`config.mk`:
```
export PLATFORM = asap7
export DESIGN_NAME = fir_dec_out
export DESIGN_NICKNAME = d
export VERILOG_FILES = /design/src/rtl/fir_dec_pkg.sv /design/src/rtl/fir_dec_fifo.sv /design/src/rtl/fir_dec_out.sv
export SDC_FILE = /design/constraint.sdc
export NUM_CORES = 1
export LEC_CHECK = 0
export ABC_AREA = 1
export BUFFER_PORTS_ARGS = -buffer_cell BUFx2_ASAP7_75t_R
export CAP_MARGIN = 25
export CORE_ASPECT_RATIO = 1.5
export CORE_MARGIN = 1.2
export CORE_UTILIZATION = 25
export CORNER = TC
export CTS_CLUSTER_SIZE = 12
export DETAILED_ROUTE_END_ITERATION = 10
export PLACE_DENSITY = 0.42
export SYNTH_ARGS = -nofsm -noshare
export SYNTH_HDL_FRONTEND = slang
export SYNTH_SLANG_ARGS = --single-unit
```
`constraint.sdc`:
```
# times in ps, capacitances in fF
create_clock -name clk -period 390 [get_ports clk]
set_input_delay 78 -clock clk [delete_from_list [all_inputs] [get_ports clk]]
set_output_delay 78 -clock clk [all_outputs]
set_load 10 [all_outputs]
```
`src/rtl/fir_dec_pkg.sv`:
```
// Shared defaults and helpers for the FIR output decimator.
// Latency: n/a (package only).
// Backpressure: n/a (package only).
//
// Holds default parameter values, a constant-evaluable clog2, the
// accumulator width derivation and the output saturation constant.
package fir_dec_pkg;

    localparam int IN_WIDTH_DEF   = 16;
    localparam int DEC_MAX_DEF    = 16;
    localparam int OUT_WIDTH_DEF  = 8;
    localparam int FIFO_DEPTH_DEF = 4;

    // Smallest r with 2**r >= value; constant-evaluable for parameter math.
    function automatic int clog2(input int value);
        int r;
        r = 0;
        for (int i = 0; i < 31; i++) begin
            if ((1 << i) < value) begin
                r = i + 1;
            end
        end
        return r;
    endfunction

    // Largest value representable in an unsigned field of the given width.
    function automatic int sat_value(input int width);
        return (1 << width) - 1;
    endfunction

    // Window sum of DEC_MAX full-scale samples fits without overflow.
    localparam int ACC_WIDTH_DEF = IN_WIDTH_DEF + clog2(DEC_MAX_DEF);
    localparam int SAT_VAL_DEF   = sat_value(OUT_WIDTH_DEF);

endpackage

```
`src/rtl/fir_dec_fifo.sv`:
```
// First-word-fall-through result FIFO; head is visible on pop_dat whenever !empty.
// Latency: push at edge k is visible on pop_dat after edge k.
// Backpressure: push while full is ignored unless a pop happens the same edge.
//
// Ports: clk, rst_n (async active-low), push/push_dat, pop/pop_dat, full, empty.
// Pointers carry one extra wrap bit to tell full from empty.
module fir_dec_fifo
    import fir_dec_pkg::*;
#(
    parameter int WIDTH = 8,
    parameter int DEPTH = 4
) (
    input  logic             clk,
    input  logic             rst_n,
    input  logic             push,
    input  logic [WIDTH-1:0] push_dat,
    input  logic             pop,
    output logic [WIDTH-1:0] pop_dat,
    output logic             full,
    output logic             empty
);

    localparam int AW = clog2(DEPTH);

    logic [WIDTH-1:0] mem [DEPTH];
    logic [AW:0]      wr_ptr;
    logic [AW:0]      rd_ptr;
    logic             do_push;
    logic             do_pop;

    assign empty = (wr_ptr == rd_ptr);
    assign full  = (wr_ptr[AW] != rd_ptr[AW]) && (wr_ptr[AW-1:0] == rd_ptr[AW-1:0]);

    // A pop frees the slot the simultaneous push lands in, so full+pop still accepts.
    assign do_pop  = pop & ~empty;
    assign do_push = push & (~full | do_pop);

    // Head reads as zero when empty so the output is clean out of reset.
    assign pop_dat = empty ? '0 : mem[rd_ptr[AW-1:0]];

    always_ff @(posedge clk) begin
        if (do_push) begin
            mem[wr_ptr[AW-1:0]] <= push_dat;
        end
    end

    always_ff @(posedge clk or negedge rst_n) begin
        if (!rst_n) begin
            wr_ptr <= '0;
            rd_ptr <= '0;
        end else begin
            if (do_push) begin
                wr_ptr <= wr_ptr + 1'b1;
            end
            if (do_pop) begin
                rd_ptr <= rd_ptr + 1'b1;
            end
        end
    end

endmodule

```
`src/rtl/fir_dec_out.sv`:
```
// Integrate-and-dump decimator on FIR output: window sum, shift, round, saturate, FIFO.
// Latency: last window sample at edge k -> sum registered at k -> FIFO write at k+1.
// Backpressure: none on input; results dropped when FIFO full (sticky ovf), out valid/ready.
//
// Ports: clk, rst_n (async active-low), in_data/in_valid, dec_sel (ratio-1),
//        shift, out_data/out_valid/out_ready, ovf/ovf_clr.
// Optional macro FIR_DEC_ROUND_EN: round half up before the shift (default truncates).
module fir_dec_out
    import fir_dec_pkg::*;
#(
    parameter int IN_WIDTH   = IN_WIDTH_DEF,
    parameter int DEC_MAX    = DEC_MAX_DEF,
    parameter int OUT_WIDTH  = OUT_WIDTH_DEF,
    parameter int FIFO_DEPTH = FIFO_DEPTH_DEF
) (
    input  logic                       clk,
    input  logic                       rst_n,
    input  logic [IN_WIDTH-1:0]        in_data,
    input  logic                       in_valid,
    input  logic [clog2(DEC_MAX)-1:0]  dec_sel,
    input  logic [3:0]                 shift,
    output logic [OUT_WIDTH-1:0]       out_data,
    output logic                       out_valid,
    input  logic                       out_ready,
    output logic                       ovf,
    input  logic                       ovf_clr
);

    localparam int DSEL_W    = clog2(DEC_MAX);
    localparam int ACC_WIDTH = IN_WIDTH + DSEL_W;
    localparam logic [OUT_WIDTH-1:0] SAT_VAL = OUT_WIDTH'(sat_value(OUT_WIDTH));

    // Window state
    logic [DSEL_W-1:0]    cnt;
    logic [DSEL_W-1:0]    ratio_lat;
    logic [3:0]           shift_lat;
    logic [ACC_WIDTH-1:0] acc;

    // Dump register: completed window sum plus the shift that belongs to it
    logic                 dump_vld;
    logic [ACC_WIDTH-1:0] sum_q;
    logic [3:0]           dump_shift;

    logic                 first;
    logic                 last;
    logic [DSEL_W-1:0]    win_ratio;
    logic [3:0]           win_shift;
    logic [ACC_WIDTH-1:0] in_ext;
    logic [ACC_WIDTH-1:0] acc_next;

    // On the first sample of a window the live controls apply directly, since
    // the latched copies only become valid after this edge.
    assign first     = (cnt == '0);
    assign win_ratio = first ? dec_sel : ratio_lat;
    assign win_shift = first ? shift   : shift_lat;
    assign last      = (cnt == win_ratio);
    assign in_ext    = {{DSEL_W{1'b0}}, in_data};
    assign acc_next  = first ? in_ext : (acc + in_ext);

    always_ff @(posedge clk or negedge rst_n) begin
        if (!rst_n) begin
            cnt        <= '0;
            ratio_lat  <= '0;
            shift_lat  <= '0;
            acc        <= '0;
            dump_vld   <= 1'b0;
            sum_q      <= '0;
            dump_shift <= '0;
        end else begin
            dump_vld <= in_valid & last;
            if (in_valid) begin
                acc <= acc_next;
                if (first) begin
                    ratio_lat <= dec_sel;
                    shift_lat <= shift;
                end
                if (last) begin
                    cnt        <= '0;
                    sum_q      <= acc_next;
                    dump_shift <= win_shift;
                end else begin
                    cnt <= cnt + 1'b1;
                end
            end
        end
    end

    // Scaler: one extra bit keeps the rounding carry out of the saturation test.
    logic [ACC_WIDTH:0]   sum_ext;
    logic [ACC_WIDTH:0]   scaled;
    logic [OUT_WIDTH-1:0] result;

    assign sum_ext = {1'b0, sum_q};

`ifdef FIR_DEC_ROUND_EN
    logic [ACC_WIDTH:0] round_term;

    always_comb begin
        round_term = '0;
        if (dump_shift != 4'd0) begin
            round_term = {{ACC_WIDTH{1'b0}}, 1'b1} << (dump_shift - 4'd1);
        end
    end

    assign scaled = (sum_ext + round_term) >> dump_shift;
`else
    assign scaled = sum_ext >> dump_shift;
`endif

    assign result = (|scaled[ACC_WIDTH:OUT_WIDTH]) ? SAT_VAL : scaled[OUT_WIDTH-1:0];

    // Result FIFO and overrun tracking
    logic fifo_full;
    logic fifo_empty;
    logic pop;
    logic drop;

    assign out_valid = ~fifo_empty;
    assign pop       = out_valid & out_ready;
    assign drop      = dump_vld & fifo_full & ~pop;

    fir_dec_fifo #(
        .WIDTH (OUT_WIDTH),
        .DEPTH (FIFO_DEPTH)
    ) u_fifo (
        .clk      (clk),
        .rst_n    (rst_n),
        .push     (dump_vld),
        .push_dat (result),
        .pop      (pop),
        .pop_dat  (out_data),
        .full     (fifo_full),
        .empty    (fifo_empty)
    );

    // A fresh drop outranks a simultaneous clear so no overrun goes unreported.
    always_ff @(posedge clk or negedge rst_n) begin
        if (!rst_n) begin
            ovf <= 1'b0;
        end else if (drop) begin
            ovf <= 1'b1;
        end else if (ovf_clr) begin
            ovf <= 1'b0;
        end
    end

endmodule
```
`asap7_excerpts/config.mk`:
```
# Excerpt of asap7/config.mk
# A value set with ?= is a default, which the design's own settings replace.
export DONT_USE_CELLS          = *x1p*_ASAP7* *xp*_ASAP7*
export DONT_USE_CELLS          += SDF* ICG*
export MIN_ROUTING_LAYER       ?= M2
export MIN_CLK_ROUTING_LAYER   ?= M4
export MAX_ROUTING_LAYER       ?= M7
```
`asap7_excerpts/tech.lef`:
```
# Excerpt of asap7/lef/asap7_tech_1x_201209.lef
LAYER M2
  TYPE ROUTING ;
  DIRECTION HORIZONTAL ;
  WIDTH 0.018 ;
  PITCH 0.045 0.036 ;
END M2
LAYER M3
  TYPE ROUTING ;
  DIRECTION VERTICAL ;
  PITCH 0.036 ;
  WIDTH 0.018 ;
END M3
LAYER M4
  TYPE ROUTING ;
  DIRECTION HORIZONTAL ;
  PITCH 0.048 ;
  WIDTH 0.024 ;
END M4
LAYER M5
  TYPE ROUTING ;
  DIRECTION VERTICAL ;
  PITCH 0.048 ;
  WIDTH 0.024 ;
END M5
LAYER M6
  TYPE ROUTING ;
  DIRECTION HORIZONTAL ;
  PITCH 0.064 ;
  WIDTH 0.032 ;
END M6
LAYER M7
  TYPE ROUTING ;
  DIRECTION VERTICAL ;
  PITCH 0.064 ;
  WIDTH 0.032 ;
  TYPE ROUTING ;
  DIRECTION VERTICAL ;
END M7
# Excerpt of asap7/lef/asap7sc7p5t_28_R_1x_220121a.lef
SITE asap7sc7p5t
  CLASS CORE ;
  SIZE 0.054 BY 0.270 ;
END asap7sc7p5t
```
`asap7_excerpts/setRC.tcl`:
```
# Excerpt of asap7/setRC.tcl
# kohm/um and fF/um, for estimates until the routed wires are extracted.
set_layer_rc -layer M2 -resistance 4.62311E-02 -capacitance 1.84542E-01
set_layer_rc -layer M3 -resistance 3.63251E-02 -capacitance 1.53955E-01
set_layer_rc -layer M4 -resistance 2.03083E-02 -capacitance 1.89434E-01
set_layer_rc -layer M5 -resistance 1.93005E-02 -capacitance 1.71593E-01
set_layer_rc -layer M6 -resistance 1.18619E-02 -capacitance 1.76146E-01
set_layer_rc -layer M7 -resistance 1.25311E-02 -capacitance 1.47030E-01
set_wire_rc -signal -resistance 3.23151E-02 -capacitance 1.73323E-01
set_wire_rc -clock -resistance 5.13971E-02 -capacitance 1.44549E-01
```
`asap7_excerpts/cells.lib`:
```
/* An excerpt, not the whole library; the values are those that the flow read. It holds, for a
   selection of cell families, the type with the most instances after synthesis (run 1). Some cells
   of the worst setup path after layout (run 1) are included. Delay tables are given for some arcs
   of that path, cut to the rows and columns near its slews and loads. Of an arc's conditions, only
   those that set its delay on the path are kept. Units and nominal conditions, the same in each
   file, are given once. Everything else is left out. */
/* asap7/lib/NLDM/asap7sc7p5t_AO_RVT_TT_nldm_211120.lib.gz */
library (asap7sc7p5t_AO_RVT_TT_nldm_211120) {
  delay_model : table_lookup;
  capacitive_load_unit (1,ff);
  leakage_power_unit : "1pW";
  time_unit : "1ps";
  voltage_unit : "1V";
  nom_temperature : 25;
  nom_voltage : 0.7;
  operating_conditions (PVT_0P7V_25C) {
    process : 1;
    temperature : 25;
    voltage : 0.7;
  }
  lu_table_template (delay_template_7x7_x1) {
    variable_1 : input_net_transition;
    variable_2 : total_output_net_capacitance;
  }
  cell (AO21x1_ASAP7_75t_R) {
    area : 0.08748;
    pin (Y) {
      direction : output;
      function : "(A1 * A2) + (B)";
      max_capacitance : 46.08;
      timing () {
        related_pin : "B";
        timing_sense : positive_unate;
        timing_type : combinational;
        when : "(!A1 * A2)";
        cell_fall (delay_template_7x7_x1) {
          index_1 ("20, 40, 80, 160");
          index_2 ("0.72, 1.44");
          values ( \
            "24.6174, 27.6486", \
            "28.9417, 32.0751", \
            "35.149, 38.4277", \
            "44.1108, 47.6239" \
          );
        }
      }
    }
    pin (A1) {
      direction : input;
      capacitance : 0.556025;
    }
    pin (A2) {
      direction : input;
      capacitance : 0.57002;
    }
    pin (B) {
      direction : input;
      capacitance : 0.570737;
    }
  }
  cell (AOI21x1_ASAP7_75t_R) {
    area : 0.11664;
    leakage_power () {
      value : 126.959;
    }
    pin (Y) {
      direction : output;
      function : "(!A1 * !B) + (!A2 * !B)";
      max_capacitance : 23.04;
      timing () {
        related_pin : "B";
        timing_sense : negative_unate;
        timing_type : combinational;
        when : "(A1 * !A2)";
        cell_rise (delay_template_7x7_x1) {
          index_1 ("10, 20");
          index_2 ("0.36, 0.72");
          values ( \
            "10.3047, 11.7541", \
            "13.0771, 14.8806" \
          );
        }
      }
    }
    pin (A1) {
      direction : input;
      capacitance : 1.11252;
    }
    pin (A2) {
      direction : input;
      capacitance : 0.963289;
    }
    pin (B) {
      direction : input;
      capacitance : 1.13437;
    }
  }
}
/* asap7/lib/NLDM/asap7sc7p5t_INVBUF_RVT_TT_nldm_220122.lib.gz */
library (asap7sc7p5t_INVBUF_RVT_TT_nldm_211120) {
  lu_table_template (delay_template_7x7_x1) {
    variable_1 : input_net_transition;
    variable_2 : total_output_net_capacitance;
  }
  cell (BUFx2_ASAP7_75t_R) {
    area : 0.0729;
    pin (Y) {
      direction : output;
      function : "A";
      max_capacitance : 92.16;
      timing () {
        related_pin : "A";
        timing_sense : positive_unate;
        timing_type : combinational;
        cell_rise (delay_template_7x7_x1) {
          index_1 ("5, 10");
          index_2 ("2.88, 5.76, 11.52");
          values ( \
            "20.4947, 26.5415, 38.1179", \
            "22.2233, 28.3809, 39.8884" \
          );
        }
      }
    }
    pin (A) {
      direction : input;
      capacitance : 0.534279;
    }
  }
  cell (INVx1_ASAP7_75t_R) {
    area : 0.04374;
    leakage_power () {
      value : 51.1588;
    }
    pin (Y) {
      direction : output;
      function : "!A";
      max_capacitance : 46.08;
      timing () {
        related_pin : "A";
        timing_sense : negative_unate;
        timing_type : combinational;
        cell_fall (delay_template_7x7_x1) {
          index_1 ("20, 40, 80");
          index_2 ("5.76, 11.52, 23.04");
          values ( \
            "27.697, 46.399, 83.5346", \
            "35.049, 53.655, 90.7296", \
            "47.1425, 68.0362, 105.158" \
          );
        }
      }
    }
    pin (A) {
      direction : input;
      capacitance : 0.619928;
    }
  }
}
/* asap7/lib/NLDM/asap7sc7p5t_OA_RVT_TT_nldm_211120.lib.gz */
library (asap7sc7p5t_OA_RVT_TT_nldm_211120) {
  lu_table_template (delay_template_7x7_x1) {
    variable_1 : input_net_transition;
    variable_2 : total_output_net_capacitance;
  }
  cell (OA21x2_ASAP7_75t_R) {
    area : 0.10206;
    pin (Y) {
      direction : output;
      function : "(A1 * B) + (A2 * B)";
      max_capacitance : 92.16;
      timing () {
        related_pin : "A1";
        timing_sense : positive_unate;
        timing_type : combinational;
        cell_rise (delay_template_7x7_x1) {
          index_1 ("10, 20");
          index_2 ("1.44, 2.88");
          values ( \
            "22.5516, 26.2269", \
            "25.8528, 29.4723" \
          );
        }
      }
    }
    pin (A1) {
      direction : input;
      capacitance : 0.554684;
    }
    pin (A2) {
      direction : input;
      capacitance : 0.584891;
    }
    pin (B) {
      direction : input;
      capacitance : 0.572654;
    }
  }
}
/* asap7/lib/NLDM/asap7sc7p5t_SEQ_RVT_TT_nldm_220123.lib */
library (asap7sc7p5t_SEQ_RVT_TT_nldm_220123) {
  lu_table_template (delay_template_7x7) {
    variable_1 : input_net_transition;
    variable_2 : total_output_net_capacitance;
  }
  cell (DFFASRHQNx1_ASAP7_75t_R) {
    area : 0.37908;
    pin (QN) {
      direction : output;
      function : "IQN";
      max_capacitance : 46.08;
      timing () {
        related_pin : "CLK";
        timing_sense : non_unate;
        timing_type : rising_edge;
        cell_rise (delay_template_7x7) {
          index_1 ("20, 40");
          index_2 ("1.44, 2.88, 5.76");
          values ( \
            "61.5683, 70.0939, 84.197", \
            "67.1315, 75.668, 89.7751" \
          );
        }
      }
    }
    pin (CLK) {
      direction : input;
      capacitance : 0.462899;
    }
    pin (D) {
      direction : input;
      capacitance : 0.561679;
    }
    pin (RESETN) {
      direction : input;
      capacitance : 0.73979;
    }
    pin (SETN) {
      direction : input;
      capacitance : 1.07945;
    }
    ff (IQN,IQNN) {
      clear : "!SETN";
      clocked_on : "CLK";
      next_state : "!D";
      preset : "!RESETN";
    }
  }
}
/* asap7/lib/NLDM/asap7sc7p5t_SIMPLE_RVT_TT_nldm_211120.lib.gz */
library (asap7sc7p5t_SIMPLE_RVT_TT_nldm_211120) {
  cell (NOR2x1_ASAP7_75t_R) {
    area : 0.08748;
    leakage_power () {
      value : 82.0628;
    }
    pin (Y) {
      direction : output;
      function : "(!A * !B)";
      max_capacitance : 46.08;
    }
    pin (A) {
      direction : input;
      capacitance : 1.00136;
    }
    pin (B) {
      direction : input;
      capacitance : 1.01718;
    }
  }
}
```
## Cells and area after synthesis (run 1), for the excerpt's cell types

Cells by type:

| cell | number | area (um^2) |
|---|---|---|
| AOI21x1 | 101 | 11.781 |
| NOR2x1 | 100 | 8.748 |
| INVx1 | 96 | 4.199 |
| DFFASRHQNx1 | 64 | 24.261 |
| AO21x1 | 47 | 4.112 |
| OA21x2 | 32 | 3.266 |
| BUFx2 | 18 | 1.312 |
| types not in the excerpt (33) | 375 | 49.834 |
| all cells | 833 | 107.513 |

## Cell delays on the worst setup path of the routed design (run 1)

Loads are pin plus wire capacitance. Wire resistance can move a delay away from a plain table lookup.

- Path kind: flip-flop to output port
- Launch clock arrival: 60.3 ps

Arcs:

| cell | pins | edge in and out | wire delay to the input (ps) | input slew (ps) | load capacitance (fF) | arc delay (ps) | output arrival (ps) |
|---|---|---|---|---|---|---|---|
| DFFASRHQNx1 | CLK to QN | rise to rise | 0.0 | 22.8 | 4.72 | 79.6 | 139.8 |
| INVx1 | A to Y | rise to fall | 0.5 | 57.2 | 6.86 | 43.3 | 183.7 |
| AO21x1 | B to Y | fall to fall | 1.3 | 58.9 | 1.32 | 34.5 | 219.4 |
| AOI21x1 | B to Y | fall to rise | 0.1 | 14.9 | 0.69 | 13.1 | 232.6 |
| OA21x2 | A1 to Y | rise to rise | 0.1 | 16.1 | 0.54 | 22.3 | 255.0 |
| BUFx2 | A to Y | rise to rise | 0.0 | 8.9 | 10.26 | 36.2 | 291.2 |

- Arrival: 292.6 ps
- Data required time: 312.0 ps
- Setup slack: 19.4 ps

==> metrics.md, run 1 <==
| Metric | Value |
|---|---|
| GR Layer Usage M4 | `1.316%` |
| Busiest layer in global routing | `M3` |
| Compound-Gate Fraction of Synth Area | `30.25%` |
| Total number of H-tree levels | `3` |
| Area delta synth->final | `13.64%` |
| Max cap viols | `0` |
| Leakage power | `0.08465 uW` |
| Worst slew pin tran | `155.6 ps` |
| IO Pins | `39` |
| Max FO, Critical Path | `9` |
| Fraction of layout instances using a drive strength above 1 | `25.95%` |
| Area of the multi-input gates | `65.70 um^2` |
| Max incr delay on CP | `80 ps` |
| Core area | `423.1 um^2` |
| #FFs+latches synth | `96` |
| Final setup viols | `0` |
| Top cell family by delay on the critical path | `flip-flops` |
| Clk_skew | `6.008 ps` |
| Clock power share | `10.4%` |
| # DRC | `0` |
| Internal | `1327 uW` |
| Main combinational cell family by area after synthesis | `compound AO/OA/AOI/OAI gates` |
| Post-route antenna net violation count | `0` |
| Power share of the sequential group | `22.1%` |
| Fmax | `2699 MHz` |
| Synth Cell Area | `107.5 um^2` |
| DRT iter0 DRCs | `70` |
| GR Util All Layers | `5.681%` |
| Num Clock Sinks | `96` |
| CTS root buf | `BUFx8` |
| Final core occ | `28.88%` |
| Status | `completed` |
| Number of global-route vias before repair | `6,594` |
| CP Cell Sequence | `INVx1 -> AO21x1 -> AOI21x1 -> OA21x2 -> BUFx2` |
| Wirelength per Cell | `2.097 um` |
| Library cells used by synthesis | `40` |
| Largest net degree at the start of global routing | `47` |
| Register area | `33.59 um^2` |
| GRT M3 Usage | `13.45%` |
| Unrepaired setup endpoints after global routing | `false` |
| Final Non-Filler Cells | `1,130` |
| Sequential share of the synthesized area | `31.24%` |
| Setup TNS | `0 ps` |
| Critical R2R Launch | `cnt[3]` |
| Total die area | `537.4 um^2` |
| Die X | `19.33 um` |
| Grt ovf | `0` |
| CTS buffer count | `9` |
| Drt via density | `6.054` |
| Final hold vios | `0` |
| DR vias | `6,841` |
| Clock-pin slew of the registers on the worst-case setup and hold paths | `23 ps` |
| Crit path kind | `reg2out` |
| Worst Setup Start Kind | `register` |
| Crit end category | `output pin` |
| CP max stage cell | `DFFASRHQNx1` |
| Simple-gate share of the synthesized area | `24.04%` |
| Antenna cells | `0` |
| Synth Warn # | `1` |
| Period utilization | `95.02%` |
| Post-placement setup slack | `16.85 ps` |
| Cell Rows | `93` |
| Drt first pass iters | `3` |
| Post-Place Cells | `1,111` |
| P_sw | `1296 uW` |
| Sw Share | `49.41%` |
| CP Launch Point | `u_fifo.rd_ptr[1]` |
| Slew margin rel. | `51.38%` |
| Avg Synthesized Cell Area | `0.1291 um^2` |
| Critical Path RT | `312 ps` |
| Critical path buffers and inverters | `2` |
| First-pass GRT wire length | `3.719 mm` |
| Synth Instances | `833` |
| XOR/XNOR Fraction of Synth Area | `6.265%` |
| Clk Latency, worst-skew pair | `61 ps` |
| Post-synthesis adder-cell area fraction | `0.4340%` |
| Hold Crit Class | `in2async` |
| Arrival time at the worst endpoint | `293 ps` |
| CTS tree | `done` |
| Nets | `969` |
| Max-slew violations | `0` |
| Die height | `27.80 um` |
| # fillers | `2,011` |
| Cell Pwr Density | `21,470 nW/um^2` |
| M2 usage | `11.14%` |
| Dpl hpwl | `1.908 mm` |
| Final Worst Setup Slack | `19.43 ps` |
| Routed WL | `2.370 mm` |
| Combinational share of power | `67.5%` |
| Clk buf depth | `2` |
| GP Congestion | `0.5143` |
| Initial core utilization | `25.41%` |
| Peak supply drop | `0.004285 V` |
| Number of port buffers | `38` |
| Fin crit period | `370.6 ps` |
## layout make-up
type                       count  share of cell area (%)
tie                           64                   2.291
tap                          186                   4.439
sequential                    96                   27.49
timing repair buffer          70                   5.167
clock buffer                  12                   2.148
clock inverter                 4                   1.074
multi-input combinational    599                   53.77
inverter                      99                   3.616
## synthesized netlist by cell type
| master | instances | area, um^2 |
|---|---|---|
| AO22x1 | 8 | 1.050 |
| AO221x1 | 1 | 0.1458 |
| XNOR2x2 | 16 | 2.566 |
| OAI22x1 | 3 | 0.4374 |
| NAND2x2 | 3 | 0.4374 |
| OAI21x1 | 71 | 8.281 |
| XOR2x2 | 26 | 4.170 |
| DFFHQNx1 | 32 | 9.331 |
| BUFx5 | 1 | 0.1166 |
| OA21x2 | 32 | 3.266 |
| AOI22x1 | 1 | 0.1458 |
| INVx1 | 96 | 4.199 |
| AND3x2 | 1 | 0.1021 |
| OR3x1 | 3 | 0.2624 |
| BUFx2 | 18 | 1.312 |
| OR2x2 | 7 | 0.6124 |
| FAx1 | 1 | 0.2041 |
| BUFx3 | 9 | 0.7873 |
| INVx2 | 2 | 0.1166 |
| MAJx2 | 2 | 0.2624 |
| BUFx4f | 2 | 0.2333 |
| BUFx6f | 5 | 0.7290 |
| NOR2x1 | 100 | 8.748 |
| NOR2x2 | 2 | 0.2916 |
| AND3x1 | 8 | 0.6998 |
| AND2x2 | 52 | 4.549 |
| AO21x2 | 1 | 0.1021 |
| AOI211x1 | 17 | 2.974 |
| DFFASRHQNx1 | 64 | 24.26 |
| NOR3x1 | 2 | 0.3208 |
| BUFx10 | 1 | 0.2041 |
| AOI21x1 | 101 | 11.78 |
| TIEHIx1 | 1 | 0.04374 |
| AO21x1 | 47 | 4.112 |
| NAND3x1 | 2 | 0.3208 |
| BUFx12f | 2 | 0.5249 |
| INVx3 | 1 | 0.07290 |
| NAND2x1 | 82 | 7.173 |
| NOR3x2 | 8 | 2.333 |
| OA211x2 | 2 | 0.2333 |
## kinds of logic (layout without fill, tap and decap cells)
group	count (synthesis)	after routing
AND/OR/NAND/NOR	270	270
other	1	64
adder cells (fa/ha/maj)	3	3
XOR/XNOR	42	42
buffers and inverters	137	185
AO/OA/AOI/OAI	284	284
flip-flops	96	96
## per-stage QoR
step           power [uW]  hold slack, ps  area (um^2)
2_1_floorplan        2130           53.75        110.3
4_1_cts              2646           21.59        122.0
5_1_grt              2753           22.62        122.2
3_3_place_gp         2362           57.44        117.7
6_report             2623           26.12        122.2
3_5_place_dp         2363           57.29        117.7
## registers in the layout, indices dropped and copies added, names as in the netlist
name / cells
acc: 20
u_fifo.wr_ptr: 3
ovf: 1
u_fifo.rd_ptr: 3
dump_shift: 4
sum_q: 20
ratio_lat: 4
u_fifo.mem: 32
cnt: 4
shift_lat: 4
dump_vld: 1
## power groups by stage
stage	combinational (uW)	sequential, uW	clock (uW)
2_1_floorplan	1560	573	0
3_3_place_gp	1770	595	0
3_5_place_dp	1770	594	0
4_1_cts	1780	583	280
5_1_grt	1870	590	289
6_report	1770	580	273
## metal layers
layer	share of wire [%]	wire length, um
M7	0	0
M4	3.5	84
M3	58	1386
M6	0	0
M5	1.7	40
M2	36	858
## final timing paths
kind,end,slack [ps],cells after the start
worst max-delay path,out_data[2],19,5
worst min-delay path,acc[11],26,1
worst max register to register,sum_q[0],20,11
worst min register to register,sum_q[0],56,1
max in group asynchronous,ovf,266,2
min in group clk,ovf,27,2
## cells in the final DEF, fill, tap and decap left out, types with 4 or more instances in the layout
cell and count:
NOR3x2 8, OR2x2 7, INVx1 94, AND3x1 8, BUFx8 10, AO22x1 8, AO21x1 47, DFFASRHQNx1 64
BUFx3 32, INVx2 4, NOR2x1 98, TIEHIx1 64, AOI21x1 101, BUFx6f 4, BUFx2 31, AND2x2 52
OAI21x1 71, DFFHQNx1 32, NAND2x1 82, NOR2x2 4, AOI211x1 17, XNOR2x2 16, XOR2x2 26, OA21x2 32
## worst register-to-register path: cells and delay by family, from the launching register on
kind                      cells  stage delay, ps
AOI/OAI and AO/OA             2              39
DFF                           1              79
buffers and inverters         2              72
xor gates and xnor gates      1              35
and+or+nand+nor               6             126
## repair_timing
action,CTS,global route
setup buffers,3,0
hold buffers,0,0
resized for setup,4,9
setup endpoints to repair,8,8
endpoints found under the hold margin,0,0
Power figures use the tool's default switching activity.
==> run 2, diff against run 1 <==
Settings changed: ABC_AREA 1 to default.
==> metrics.md, run 2 <==
| Metric | Value |
|---|---|
| Fmax | `2668 MHz` |
| Fin crit period | `374.8 ps` |
| Final hold vios | `0` |
| Number of port buffers | `38` |
| Initial core utilization | `25.29%` |
| DR vias | `7,311` |
| Fraction of layout instances using a drive strength above 1 | `38.59%` |
| Clk_skew | `4.925 ps` |
| Main combinational cell family by area after synthesis | `compound AO/OA/AOI/OAI gates` |
| Commonest cells in the netlist | `94 x NAND2x1, 79 x INVx1, 71 x AO21x1` |
| Synth top area share | `22.75%` |
| Dpl hpwl | `1.711 mm` |
| Area delta synth->final | `13.23%` |
| Cell Rows | `93` |
| Peak supply drop | `0.003333 V` |
| Post-route antenna net violation count | `0` |
| Clk Latency, worst-skew pair | `59 ps` |
| First-pass GRT wire length | `3.558 mm` |
| Crit path kind | `reg2reg` |
| Final core occ | `28.64%` |
| Critical Path RT | `432 ps` |
| Worst slew pin tran | `146.6 ps` |
| Commonest non-fill, non-tap cell in the layout | `NAND2x1` |
| Largest register FFs | `32` |
| Simple-gate share of the synthesized area | `23.76%` |
| Synth Warn # | `1` |
| Crit end category | `register` |
| Drt first pass iters | `4` |
| IO Pins | `39` |
| CP max stage cell | `DFFASRHQNx1` |
| #FFs+latches synth | `96` |
| CTS tree | `done` |
| Top post-synthesis cells by area | `DFFASRHQNx1 23%, DFFHQNx1 8.7%, NAND2x1 7.7%` |
| Async S/R FF share, synth | `66.67%` |
| Die X | `19.26 um` |
| Setup TNS | `0 ps` |
| Status | `completed` |
| Total number of H-tree levels | `3` |
| Most common cell in the synthesized netlist | `NAND2x1` |
| Ys flop type | `DFFASRHQNx1` |
| Leakage power | `0.08572 uW` |
| Die height | `27.70 um` |
| Num Clock Sinks | `96` |
| Max cap viols | `0` |
| GP Congestion | `0.5243` |
| Most frequent cells in the layout | `93 x NAND2x1, 79 x INVx1, 71 x AO21x1, 64 x DFFASRHQNx1, 64 x TIEHIx1` |
| Wirelength per Cell | `2.022 um` |
| Max incr delay on CP | `63 ps` |
| Total setup buffers inserted after CTS | `0` |
| Library cells used by synthesis | `49` |
| Synth Instances | `830` |
| Antenna cells | `0` |
| DRT iter0 DRCs | `115` |
| Grt ovf | `0` |
| Period utilization | `96.10%` |
| Post-placement setup slack | `-7.410 ps` |
| Sequential share of the synthesized area | `31.50%` |
| Drt via density | `6.534` |
| Unrepaired setup endpoints after global routing | `false` |
| GR Util All Layers | `5.242%` |
| Reg2Reg Depth | `10` |
| Compound-Gate Fraction of Synth Area | `29.84%` |
| CTS buffer count | `9` |
| Slew margin rel. | `54.18%` |
| CP Cell Sequence | `INVx1 -> AND2x2 -> FAx1 -> MAJx2 -> OA221x2 -> NOR2x2 -> AO221x2 -> XNOR2x2 -> AOI21x1 -> OA31x2` |
| Post-synth top area cell | `DFFASRHQNx1` |
| Max-slew violations | `0` |
| Avg Synthesized Cell Area | `0.1285 um^2` |
| Final setup viols | `0` |
| Synth Cell Area | `106.7 um^2` |
| Hold_ws | `11.25 ps` |
| XOR/XNOR Fraction of Synth Area | `6.849%` |
| Largest net degree at the start of global routing | `58` |
| Clock-pin slew of the registers on the worst-case setup and hold paths | `23 ps` |
| # DRC | `0` |
| Cell Pwr Density | `21,020 nW/um^2` |
| Post-synthesis adder-cell area fraction | `0.5605%` |
| Number of global-route vias before repair | `6,904` |
| Worst Setup Start Kind | `register` |
| Final Worst Setup Slack | `15.20 ps` |
| CTS root buf | `BUFx8` |
| Nets | `958` |
| Total die area | `533.5 um^2` |
| Max FO, Critical Path | `7` |
| Arrival time at the worst endpoint | `417 ps` |
| Routed WL | `2.263 mm` |
| Clk buf depth | `2` |
| Hold Crit Class | `in2async` |
| Core area | `421.7 um^2` |
[run 2: path summary, 6_finish.rpt]
kind                       slack, ps         to     from
max in group asynchronous        284   sum_q[1]    rst_n
min                               11     cnt[3]    rst_n
min reg2reg                       56        ovf      ovf
min in group clk                  26        ovf  ovf_clr
max                               15  sum_q[10]   acc[0]
max reg2reg                       15  sum_q[10]   acc[0]
[run 2: report_power, final]
group | internal, uW | total (uW) | switching, uW
clock | 117 | 244 | 127
sequential | 521 | 660 | 140
combinational | 822 | 1630 | 812
total | 1460 | 2540 | 1080
[run 2: through the flow]
| step | power [uW] | instances | area [um^2] |
|---|---|---|---|
| finish | 2539 | 1119 | 120.8 |
| global route | 2654 | 1119 | 120.8 |
| CTS | 2566 | 1119 | 120.7 |
| detailed placement | 2319 | 1103 | 117.1 |
| global placement | 2315 | 1103 | 117.1 |
| floorplan | 2106 | 893 | 109.4 |
[run 2: worst max-delay path: cells and delay by family (launching register included)]
family                   cells  cell delay (ps)
AND/OR/NAND/NOR              2               38
flip-flops                   1               63
XOR/XNOR                     1               42
adder cells (fa/ha/maj)      2               62
AO/OA/AOI/OAI                4              132
buffers and inverters        1               18
[run 2: final cells by class]
type	instances	area (um^2)
inverter	83	3.732
tap	186	5.424
multi-input combinational	597	65.14
timing repair buffer	77	6.532
tie	64	2.799
clock buffer	10	2.012
clock inverter	6	1.531
sequential	96	33.59
fill	1991	300.9
[run 2: per-layer routing]
layer  vias to the layer above  wire, um  GRT usage, %
M1                        2980         -             -
M2                        4136       903         11.08
M3                         169      1225         11.69
M4                          26        93         1.208
M5                           0        41         1.283
M6                           0         0             0
M7                           -         0             0
[run 2: logic make-up (layout without fill, tap and decap cells)]
kind of cell	after synthesis	count (layout)
AOI/OAI and AO/OA	268	268
buffers and inverters	136	176
xor gates and xnor gates	45	45
DFF	96	96
other	1	64
and+or+nand+nor	280	280
adders and majority gates	4	4
[run 2: repair_timing]
| item | CTS | global route |
|---|---|---|
| hold buffers | 0 | 0 |
| gates cloned | 0 | 0 |
| gates resized for setup | 1 | 2 |
| endpoints found under the setup margin | 8 | 6 |
==> run 3, diff against run 2 <==
Settings changed: MAX_ROUTING_LAYER from default to M5, RECOVER_POWER from default to 25, SYNTH_HIERARCHICAL from default to 1, SYNTH_MINIMUM_KEEP_SIZE from default to 0.
==> metrics.md, run 3 <==
| Metric | Value |
|---|---|
| Status | `completed` |
| Die X | `19.46 um` |
| Period utilization | `98.90%` |
| Critical path buffers and inverters | `3` |
| Routed WL | `2.424 mm` |
| Max FO, Critical Path | `7` |
| Critical Path RT | `444 ps` |
| CP Cell Sequence | `BUFx6f -> BUFx12f -> OA211x2 -> AO21x1 -> OR3x1 -> AO222x2 -> OAI21x1 -> OA21x2 -> BUFx6f -> NAND2x2 -> OR3x1 -> OA21x2` |
| CTS buffer count | `9` |
| Clock power share | `9.7%` |
| CP max stage cell | `DFFASRHQNx1` |
| Internal | `1534 uW` |
| Synth Warn # | `33` |
| Clock-pin slew of the registers on the worst-case setup and hold paths | `19 ps` |
| Worst slew pin tran | `141.5 ps` |
| #FFs+latches synth | `96` |
| Post-route antenna net violation count | `0` |
| Synth Cell Area | `109.1 um^2` |
| Number of port buffers | `38` |
| P_sw | `1139 uW` |
| Worst Hold Launch | `ovf_clr` |
| Hold Crit Class | `in2reg` |
| Die height | `27.98 um` |
| GR Util All Layers | `6.978%` |
| Commonest non-fill, non-tap cell in the layout | `INVx1` |
| Nets | `1,001` |
| FF-to-FF setup slack | `4 ps` |
| Initial core utilization | `25.27%` |
| Post-Place Cell Area | `119.3 um^2` |
| Library cells used by synthesis | `49` |
| Most frequent cells in the layout | `96 x INVx1, 64 x NAND2x1, 64 x DFFASRHQNx1, 64 x TIEHIx1, 61 x OA211x2` |
| Area delta synth->final | `13.12%` |
| Drt first pass iters | `3` |
| Endpoint, Worst Hold | `ovf` |
| Setup TNS | `0 ps` |
| Fmax | `2593 MHz` |
| Slew margin rel. | `55.79%` |
| Unrepaired setup endpoints after global routing | `true` |
| Total number of H-tree levels | `3` |
| Grt ovf | `0` |
| IO Pins | `39` |
| Fin crit period | `385.7 ps` |
| Final hold vios | `0` |
| Max incr delay on CP | `66 ps` |
| Clk_skew | `4.200 ps` |
| Wirelength per Cell | `2.082 um` |
| Hold depth | `2` |
| Async S/R FF share, synth | `66.67%` |
| Top cell family by delay on the critical path | `compound AO/OA/AOI/OAI gates` |
| Reg-to-reg endpoint | `u_fifo/mem[3][7]` |
| Crit path kind | `reg2reg` |
| Clk Latency, worst-skew pair | `58 ps` |
| Post-placement setup slack | `-16.00 ps` |
| Worst Setup Start Kind | `register` |
| Core area | `431.7 um^2` |
| Combinational share of power | `66.3%` |
| # DRC | `0` |
| Total die area | `544.5 um^2` |
| Top post-synthesis cells by area | `DFFASRHQNx1 22%, DFFHQNx1 8.6%, OA211x2 6.5%` |
| Num Clock Sinks | `96` |
| Sw Share | `42.60%` |
| DRT iter0 DRCs | `165` |
| Clk buf depth | `2` |
| Critical R2R Launch | `dump_shift[1]` |
| Largest net degree at the start of global routing | `44` |
| Cell Rows | `94` |
| CTS tree | `done` |
| Final setup viols | `0` |
| Final instance area | `123.4 um^2` |
| Leakage power | `0.09249 uW` |
| Drt via density | `6.571` |
| Ys flop type | `DFFASRHQNx1` |
| CTS root buf | `BUFx8` |
| First-pass GRT wire length | `3.764 mm` |
| Number of global-route vias before repair | `7,167` |
| Sequential share of the synthesized area | `30.79%` |
| Commonest cells in the netlist | `100 x INVx1, 64 x DFFASRHQNx1, 64 x NAND2x1` |
| Final Worst Setup Slack | `4.299 ps` |
| Power share of the sequential group | `23.9%` |
| Max cap viols | `0` |
| Reg2Reg Depth | `12` |
| Antenna cells | `0` |
| Max-slew violations | `0` |
| Largest register FFs | `32` |
| Avg Synthesized Cell Area | `0.1267 um^2` |
| Cell Pwr Density | `21,660 nW/um^2` |
| CP Launch Point | `dump_shift[1]` |
| GP Congestion | `0.5697` |
| Dpl hpwl | `1.825 mm` |
| Arrival time at the worst endpoint | `440 ps` |
| Most common cell in the synthesized netlist | `INVx1` |
| Crit end category | `register` |
| DR vias | `7,649` |
| Post-synth top area cell | `DFFASRHQNx1` |
| Synth top area share | `22.24%` |
| Fraction of layout instances using a drive strength above 1 | `38.42%` |
| Peak supply drop | `0.003918 V` |
| Synth Instances | `861` |
run 3: cell count changes in the layout (fill, tap and decap cells not counted), moves of 15 or more:
cell / before / now
INVx1: 79 / 96
OR2x2: 29 / 9
OA31x2: 20 / 4
NAND2x1: 93 / 64
AO21x2: 1 / 22
AND3x1: 27 / 56
OR3x1: 23 / 41
AO21x1: 71 / 56
run 3: per-stage QoR:
| step | util, % | instances | total power (uW) | hold WS (ps) |
|---|---|---|---|---|
| 6_report | 28.59 | 1164 | 2673 | 26.61 |
| 5_1_grt | 28.59 | 1164 | 2795 | 21.89 |
| 4_1_cts | 28.34 | 1155 | 2669 | 23.06 |
| 3_5_place_dp | 27.64 | 1139 | 2409 | 57.69 |
| 3_3_place_gp | 27.64 | 1139 | 2406 | 56.88 |
| 2_1_floorplan | - | 923 | 2180 | 54.71 |
run 3: cells by family (layout without fill, tap and decap cells):
family | after synthesis | count (layout) | synth area share [%]
adder cells (fa/ha/maj) | 5 | 5 | 0.6682
buffers and inverters | 162 | 215 | 9.502
flip-flops | 96 | 96 | 30.79
XOR/XNOR | 46 | 46 | 6.882
AO/OA/AOI/OAI | 269 | 269 | 28.16
other | 2 | 64 | 0.08018
AND/OR/NAND/NOR | 281 | 281 | 23.92
run 3: layer usage:
metal,vias to the layer above,track usage (%),share of wire (%),wire [um]
M7,-,-,0,0
M4,28,1.061,3.1,75
M1,3087,-,-,-
M3,183,12.21,56,1353
M2,4351,11.15,39,954
M5,0,1.308,1.7,41
M6,0,-,0,0
run 3: worst max-delay path by stage:
stage                     slack, ps          endpoint  cells past startpoint
after floorplan                 -12         sum_q[12]                     12
after global placement          -16         sum_q[12]                     11
after detailed placement        -16         sum_q[12]                     11
after CTS                       0.3         sum_q[12]                     11
after global routing             -7  u_fifo/mem[3][6]                     12
final                             4  u_fifo/mem[3][7]                     12
run 3: worst reg2reg max path: cells and delay by family, from the launching register on:
family	cells	stage delay, ps
compound gates	6	164
buf+inv	3	76
simple gates	3	76
flops	1	66
run 3: layout make-up:
type | instances | area, um^2
fillers | 2057 | 308.3
multi-input cells | 601 | 65.13
flip-flops and latches | 96 | 33.59
repair buffers | 97 | 8.792
well taps | 188 | 5.482
inverters | 102 | 4.636
clock buffers | 14 | 2.799
tie cells | 64 | 2.799
clock inverters | 2 | 0.1895
run 3: power by group through the flow:
stage	sequential, uW	clock [uW]	combinational (uW)
final	640	260	1770
after global routing	652	276	1870
after CTS	642	266	1760
after detailed placement	652	0	1760
after global placement	651	0	1750
after floorplan	626	0	1550
run 3: timing repair:
item,in CTS,in global routing
gates cloned,0,1
hold buffers,0,0
setup buffers,0,8
resized for setup,1,11
setup endpoints to repair,5,40
pin swaps,3,3
